$ cat src/rtl/pipeline_ld_controller_pkg.sv
// Shared types and constants for the pipeline load-enable sequencer.
// Holds the FSM encoding, the per-cycle control bundle and the NOP words that flushed/bubbled stages load.
package pipeline_ld_controller_pkg;

   localparam int REG_IDX_W = 5;
   localparam int STALL_W   = 32;

   // Words loaded into IF/ID on a flush and into ID/EX on a bubble
   localparam logic [31:0] NOP_INSTR = 32'h0000_0000;
   localparam logic [31:0] NOP_CTRL  = 32'h0000_0000;

   typedef enum logic {
      ST_RUN      = 1'b0,
      ST_MEM_WAIT = 1'b1
   } ld_state_e;

   typedef struct packed {
      logic pc_ld;
      logic ifid_ld;
      logic ifid_flush;
      logic idex_ld;
      logic idex_bubble;
      logic exmem_ld;
      logic memwb_ld;
   } ld_ctrl_t;

   function automatic logic [STALL_W-1:0] sat_inc(input logic [STALL_W-1:0] v);
      return (&v) ? v : v + 1'b1;
   endfunction

endpackage

$ cat src/rtl/pipeline_ld_controller_hazard_detect.sv
// Load-use hazard compare: the load in EX writes a register the ID instruction reads.
// Register 0 is hardwired, so a load targeting it never creates a dependency.
module pipeline_ld_controller_hazard_detect
   import pipeline_ld_controller_pkg::*;
(
   input  logic [REG_IDX_W-1:0] id_rs,
   input  logic [REG_IDX_W-1:0] id_rt,
   input  logic                 id_uses_rs,
   input  logic                 id_uses_rt,
   input  logic                 ex_mem_read,
   input  logic [REG_IDX_W-1:0] ex_rd,
   output logic                 load_use
);

   logic rs_hit;
   logic rt_hit;

   assign rs_hit   = id_uses_rs && (id_rs == ex_rd);
   assign rt_hit   = id_uses_rt && (id_rt == ex_rd);
   assign load_use = ex_mem_read && (ex_rd != '0) && (rs_hit || rt_hit);

endmodule

$ cat src/rtl/pipeline_ld_controller.sv
// Load-enable sequencer for the PC, IF/ID, ID/EX, EX/MEM and MEM/WB banks.
// Resolves memory freezes, load-use bubbles and taken-branch squashes; counts stalled cycles.
//
//   state       | meaning
//   ------------+--------------------------------------------------------------
//   ST_RUN      | pipeline advancing; a fresh mem_op starts the freeze here
//   ST_MEM_WAIT | remaining frozen cycles of a multi-cycle data-memory access
module pipeline_ld_controller
   import pipeline_ld_controller_pkg::*;
#(
   parameter int MEM_WAIT_CYCLES = 2,
   parameter int CNT_W           = 4
)
(
   input  logic                 clk,
   input  logic                 reset,
   input  logic [REG_IDX_W-1:0] id_rs,
   input  logic [REG_IDX_W-1:0] id_rt,
   input  logic                 id_uses_rs,
   input  logic                 id_uses_rt,
   input  logic                 ex_mem_read,
   input  logic [REG_IDX_W-1:0] ex_rd,
   input  logic                 mem_op,
   input  logic                 branch_taken,
   output logic                 pc_ld,
   output logic                 ifid_ld,
   output logic                 ifid_flush,
   output logic                 idex_ld,
   output logic                 idex_bubble,
   output logic                 exmem_ld,
   output logic                 memwb_ld,
   output logic [STALL_W-1:0]   stall_cycles
);

   localparam bit               FREEZE_EN = (MEM_WAIT_CYCLES > 0);
   localparam logic [CNT_W-1:0] WAIT_INIT = CNT_W'(MEM_WAIT_CYCLES - 1);
   localparam logic [CNT_W-1:0] CNT_ONE   = CNT_W'(1);

   ld_state_e          state_q, state_d;
   logic [CNT_W-1:0]   cnt_q, cnt_d;
   logic               served_q, served_d;
   logic [STALL_W-1:0] stall_q;
   logic               load_use;
   logic               freeze_entry;
   logic               freeze;
   ld_ctrl_t           ctrl;

   pipeline_ld_controller_hazard_detect u_hazard (
      .id_rs       (id_rs),
      .id_rt       (id_rt),
      .id_uses_rs  (id_uses_rs),
      .id_uses_rt  (id_uses_rt),
      .ex_mem_read (ex_mem_read),
      .ex_rd       (ex_rd),
      .load_use    (load_use)
   );

   // served blocks the instruction already granted its wait from freezing again
   assign freeze_entry = FREEZE_EN && (state_q == ST_RUN) && mem_op && !served_q;
   assign freeze       = freeze_entry || (state_q == ST_MEM_WAIT);

   always_comb begin
      ctrl = '{pc_ld: 1'b1, ifid_ld: 1'b1, ifid_flush: 1'b0, idex_ld: 1'b1,
               idex_bubble: 1'b0, exmem_ld: 1'b1, memwb_ld: 1'b1};
      if (reset) begin
         ctrl = '{pc_ld: 1'b0, ifid_ld: 1'b0, ifid_flush: 1'b1, idex_ld: 1'b0,
                  idex_bubble: 1'b1, exmem_ld: 1'b0, memwb_ld: 1'b0};
      end else if (freeze) begin
         ctrl = '0;
      end else if (load_use) begin
         ctrl.pc_ld       = 1'b0;
         ctrl.ifid_ld     = 1'b0;
         ctrl.idex_bubble = 1'b1;
      end else if (branch_taken) begin
         ctrl.ifid_flush = 1'b1;
      end
   end

   always_comb begin
      state_d  = state_q;
      cnt_d    = cnt_q;
      served_d = served_q;
      if (ctrl.memwb_ld) begin
         served_d = 1'b0;
      end
      case (state_q)
         ST_RUN: begin
            if (freeze_entry) begin
               if (MEM_WAIT_CYCLES == 1) begin
                  served_d = 1'b1;
               end else begin
                  state_d = ST_MEM_WAIT;
                  cnt_d   = WAIT_INIT;
               end
            end
         end
         ST_MEM_WAIT: begin
            if (cnt_q > CNT_ONE) begin
               cnt_d = cnt_q - 1'b1;
            end else begin
               state_d  = ST_RUN;
               served_d = 1'b1;
            end
         end
         default: state_d = ST_RUN;
      endcase
   end

   always_ff @(posedge clk) begin
      if (reset) begin
         state_q  <= ST_RUN;
         cnt_q    <= '0;
         served_q <= 1'b0;
         stall_q  <= '0;
      end else begin
         state_q  <= state_d;
         cnt_q    <= cnt_d;
         served_q <= served_d;
         if (!ctrl.pc_ld) begin
            stall_q <= sat_inc(stall_q);
         end
      end
   end

   assign pc_ld        = ctrl.pc_ld;
   assign ifid_ld      = ctrl.ifid_ld;
   assign ifid_flush   = ctrl.ifid_flush;
   assign idex_ld      = ctrl.idex_ld;
   assign idex_bubble  = ctrl.idex_bubble;
   assign exmem_ld     = ctrl.exmem_ld;
   assign memwb_ld     = ctrl.memwb_ld;
   assign stall_cycles = stall_q;

endmodule

$ cat config.mk
export PLATFORM = asap7
export DESIGN_NAME = pipeline_ld_controller
export DESIGN_NICKNAME = d
export VERILOG_FILES = /design/src/rtl/pipeline_ld_controller_pkg.sv /design/src/rtl/pipeline_ld_controller_hazard_detect.sv /design/src/rtl/pipeline_ld_controller.sv
export SDC_FILE = /design/constraint.sdc
export NUM_CORES = 1
export LEC_CHECK = 0
export BUFFER_PORTS_ARGS = -buffer_cell BUFx4_ASAP7_75t_R
export CORE_ASPECT_RATIO = 1.5
export CORE_MARGIN = 1.2
export CORE_UTILIZATION = 35
export CORNER = TC
export CTS_BUF_LIST = BUFx16f_ASAP7_75t_R
export CTS_CLUSTER_SIZE = 16
export DETAILED_ROUTE_END_ITERATION = 10
export PLACE_DENSITY = 0.67
export SYNTH_ARGS = -nofsm -noshare
export SYNTH_HDL_FRONTEND = slang
export SYNTH_HIERARCHICAL = 1
export SYNTH_MINIMUM_KEEP_SIZE = 0
export SYNTH_SLANG_ARGS = --single-unit
$ cat constraint.sdc
# times in ps, capacitances in fF
create_clock -name clk -period 653 [get_ports clk]
set_input_delay 130.6 -clock clk [delete_from_list [all_inputs] [get_ports clk]]
set_output_delay 130.6 -clock clk [all_outputs]
set_load 2 [all_outputs]
==> results_dict.tcl <==
set metrics [dict create \
    layout.nets 361 \
    final.min_clock_period_ps 567.2 \
    ctsHoldBuffers 0 \
    grt_pass1_wl_mm 1.297 \
    drt_pass1_iterations 4 \
    slew_violations 0 \
    htreeDepth 2 \
    drt-m2-wl_um 284 \
    switching_share_pct 23.95 \
    fin_area_um2 44.73 \
    die_h_um 14.77 \
    reg2reg_slack_ps 294 \
    relSlewSlack_pct 60.68 \
    ys_seq_area_share_pct 31.06 \
    die_w_um 10.64 \
    ant_nets 0 \
    drt-total-wl_um 817 \
    worst_ep_required_time_ps 522 \
    cts-buffers-inserted 5 \
    power_w 0.0001890 \
    power_density_nw_per_um2 4224 \
    end_kind "output pin" \
    clkLatencyLatePin_ps 41 \
    power.internal_w 0.0001437 \
    diodes 0 \
    p_leak_nw 42.35 \
    port_buffers 60 \
    yosys.area_share.simple_pct 36.04 \
    yosysWarnings 33 \
    initial_core_util_pct 36.01 \
    fin_tns_setup_ps 0 \
    io_pins 61 \
    final.setup_skew_ps 2.526 \
    syn_area_per_cell_um2 0.1239 \
    syn_nets 310 \
    cts_sinks 38 \
    synth_area_um2 35.68 \
    start_kind "input port" \
    synth_comb_area_leader "simple AND/OR/NAND/NOR gates" \
    ys_ff_latch 38 \
    tightest_slew_ps 125.8 \
    drive_gt1_share_pct 36.18 \
    vias 2823 \
    drcViolationCount 0 \
    initialDrtViolationCount 49 \
    clockBufferDepth 2 \
    combPwrFrac_pct 15.5 \
    dr.max_layer_used "M5" \
    maxCapViolCount 0 \
    hold_viol 0 \
    r2r_end "stall_cycles[29]" \
    synthXorXnorAreaFrac_pct 5.844 \
    timing.rr.start "stall_cycles[10]" \
    gp_congestion 0.5579 \
    rsz0062_at_grt "no" \
    path_class "input port to output pin" \
    synth_cell_types 32 \
    syn_to_final_growth_pct 25.38 \
    holdPathStages 1 \
    row_count 45 \
    via_per_inst 6.565 \
    grt_max_degree 29 \
    hold_start "stall_cycles[12]" \
    synth_fa_ha_area_share_pct 0 \
    fmax_ghz 1.763 \
    status "finished, final reports clean" \
    wl_m4_um 78 \
    coreArea_um2 99.07 \
    hold_path.class "flip-flop to flip-flop" \
    dpl.hpwl_um 631.8 \
    pwr-share-seq_pct 40.7 \
    cts_setup_buffers 0 \
    clkPwrFrac_pct 43.8 \
    reg2regPathDepth 5 \
    route.detailed.wl_per_inst_um 1.900 \
    fin_crit_sh_pct 86.86 \
    synth_compound_area_share_pct 17.70 \
    post_dp_cell_area_um2 42.97 \
    p_switching_w 0.00004526 \
    path_clk_slew_ps 10 \
    setup_viol 0 \
    grt_usage_pct 6.458 \
    grt_overflow 0 \
    grt_pass1_vias 2753 \
    root_buffer "BUFx16f" \
    dr_wl_m3_um 426 \
    cts_tree "built" \
    syn_inst 288 \
    die-area_um2 157.1 \
    cts_resized 0 \
    ir_worst_vdd_mv 1.304 \
    cp_max_fo 14 \
    min_to "stall_cycles[12]" \
    crit_arrival_ps 437 \
]
[layout by cell type (no fill, tap or decap), types with 5 or more instances in the layout]
master,synthesis,layout
OAI21x1,6,6
OR5x1,7,7
OR3x1,20,20
DFFHQNx1,38,38
BUFx16f,0,5
INVx1,41,42
XNOR2x2,13,13
NOR3x1,6,6
AND4x1,8,8
BUFx4,0,60
NOR2x1,13,13
AND2x2,5,5
AOI211x1,5,5
OA211x2,8,8
AND5x1,7,7
NAND2x1,14,14
OR2x2,8,8
AO21x1,12,12
OR4x1,15,15
OA21x2,7,7
AND3x1,18,18
[state kept, by name (all words and copies together), names as in the netlist]
register / cells
cnt_q: 4
served_q: 1
stall_cycles: 32
state_q: 1
[worst max-delay path by stage]
stage | from | endpoint | cells after the start
after floorplan | id_rt[3] | ifid_flush | 9
after global placement | ex_rd[3] | ifid_flush | 9
after detailed placement | ex_rd[3] | ifid_flush | 9
after CTS | ex_rd[3] | ifid_flush | 9
after global routing | ex_rd[3] | ifid_flush | 9
final | ex_rd[3] | ifid_flush | 9
[layer usage]
metal | track usage (%) | up-vias
M5 | 2.219 | 0
M2 | 12.05 | 1535
M1 | - | 1122
M7 | 0 | -
M6 | 0 | 0
M4 | 2.955 | 28
M3 | 13.98 | 138
[final cells by class]
type / count / area, um^2
fillers: 535 / 54.34
multi-input cells: 192 / 21.26
flip-flops and latches: 38 / 11.08
repair buffers: 61 / 6.211
well taps: 90 / 2.624
inverters: 41 / 1.793
clock buffers: 5 / 1.604
clock inverters: 3 / 0.1604
[through the flow]
step	utilization (%)	cells	setup slack (ps)	hold slack (ps)
final	45.15	430	85.78	63.72
after CTS	45.15	430	87.57	63.76
after global routing	45.15	430	75.22	65.94
after detailed placement	43.37	422	88.15	63.46
after floorplan	-	288	161.9	59.71
after global placement	43.37	422	90.67	62.31
[logic make-up after synthesis]
| kind of cell | count (synthesis) |
|---|---|
| xor+xnor | 13 |
| compound gates | 49 |
| flops | 38 |
| simple gates | 130 |
| buf+inv | 58 |
[synthesized netlist by cell type]
library cell / n / area, um^2
NOR2x1: 13 / 1.137
AOI211x1: 5 / 0.8748
AND2x4: 1 / 0.1458
AO21x1: 12 / 1.050
AND2x2: 5 / 0.4374
BUFx3: 3 / 0.2624
AOI221x1: 1 / 0.2041
AND4x1: 8 / 0.8165
NAND2x1: 14 / 1.225
AND3x1: 18 / 1.575
OA21x2: 7 / 0.7144
OR4x2: 1 / 0.1166
OR2x2: 8 / 0.6998
BUFx2: 12 / 0.8748
OA31x2: 2 / 0.4374
AOI21x1: 4 / 0.4666
DFFHQNx1: 38 / 11.08
BUFx6f: 1 / 0.1458
OR5x1: 7 / 0.8165
OAI21x1: 6 / 0.6998
OR5x2: 2 / 0.2624
NOR3x1: 6 / 0.9623
XNOR2x2: 13 / 2.085
AND5x1: 7 / 0.8165
OR4x1: 15 / 1.531
BUFx12f: 1 / 0.2624
INVx1: 41 / 1.793
OA211x2: 8 / 0.9331
NAND3x1: 1 / 0.1604
AND3x2: 4 / 0.4082
OR3x1: 20 / 1.750
AO31x2: 4 / 0.9331
[power by group through the flow]
stage                     clock network (W)  registers, W  logic [W]
final                             0.0000827     0.0000769  0.0000293
after global routing              0.0000864     0.0000770  0.0000306
after detailed placement                  0     0.0000785  0.0000294
after global placement                    0     0.0000784  0.0000292
after CTS                         0.0000837     0.0000769  0.0000295
after floorplan                           0     0.0000776  0.0000236
[worst max-delay path, cell delays in order]
cell,delay [ps]
BUFx4,22
XNOR2x2,35
AND4x1,17
AND3x1,16
OA211x2,32
OR4x1,63
INVx1,62
AO21x1,32
BUFx4,25
Power figures use the tool's default switching activity.
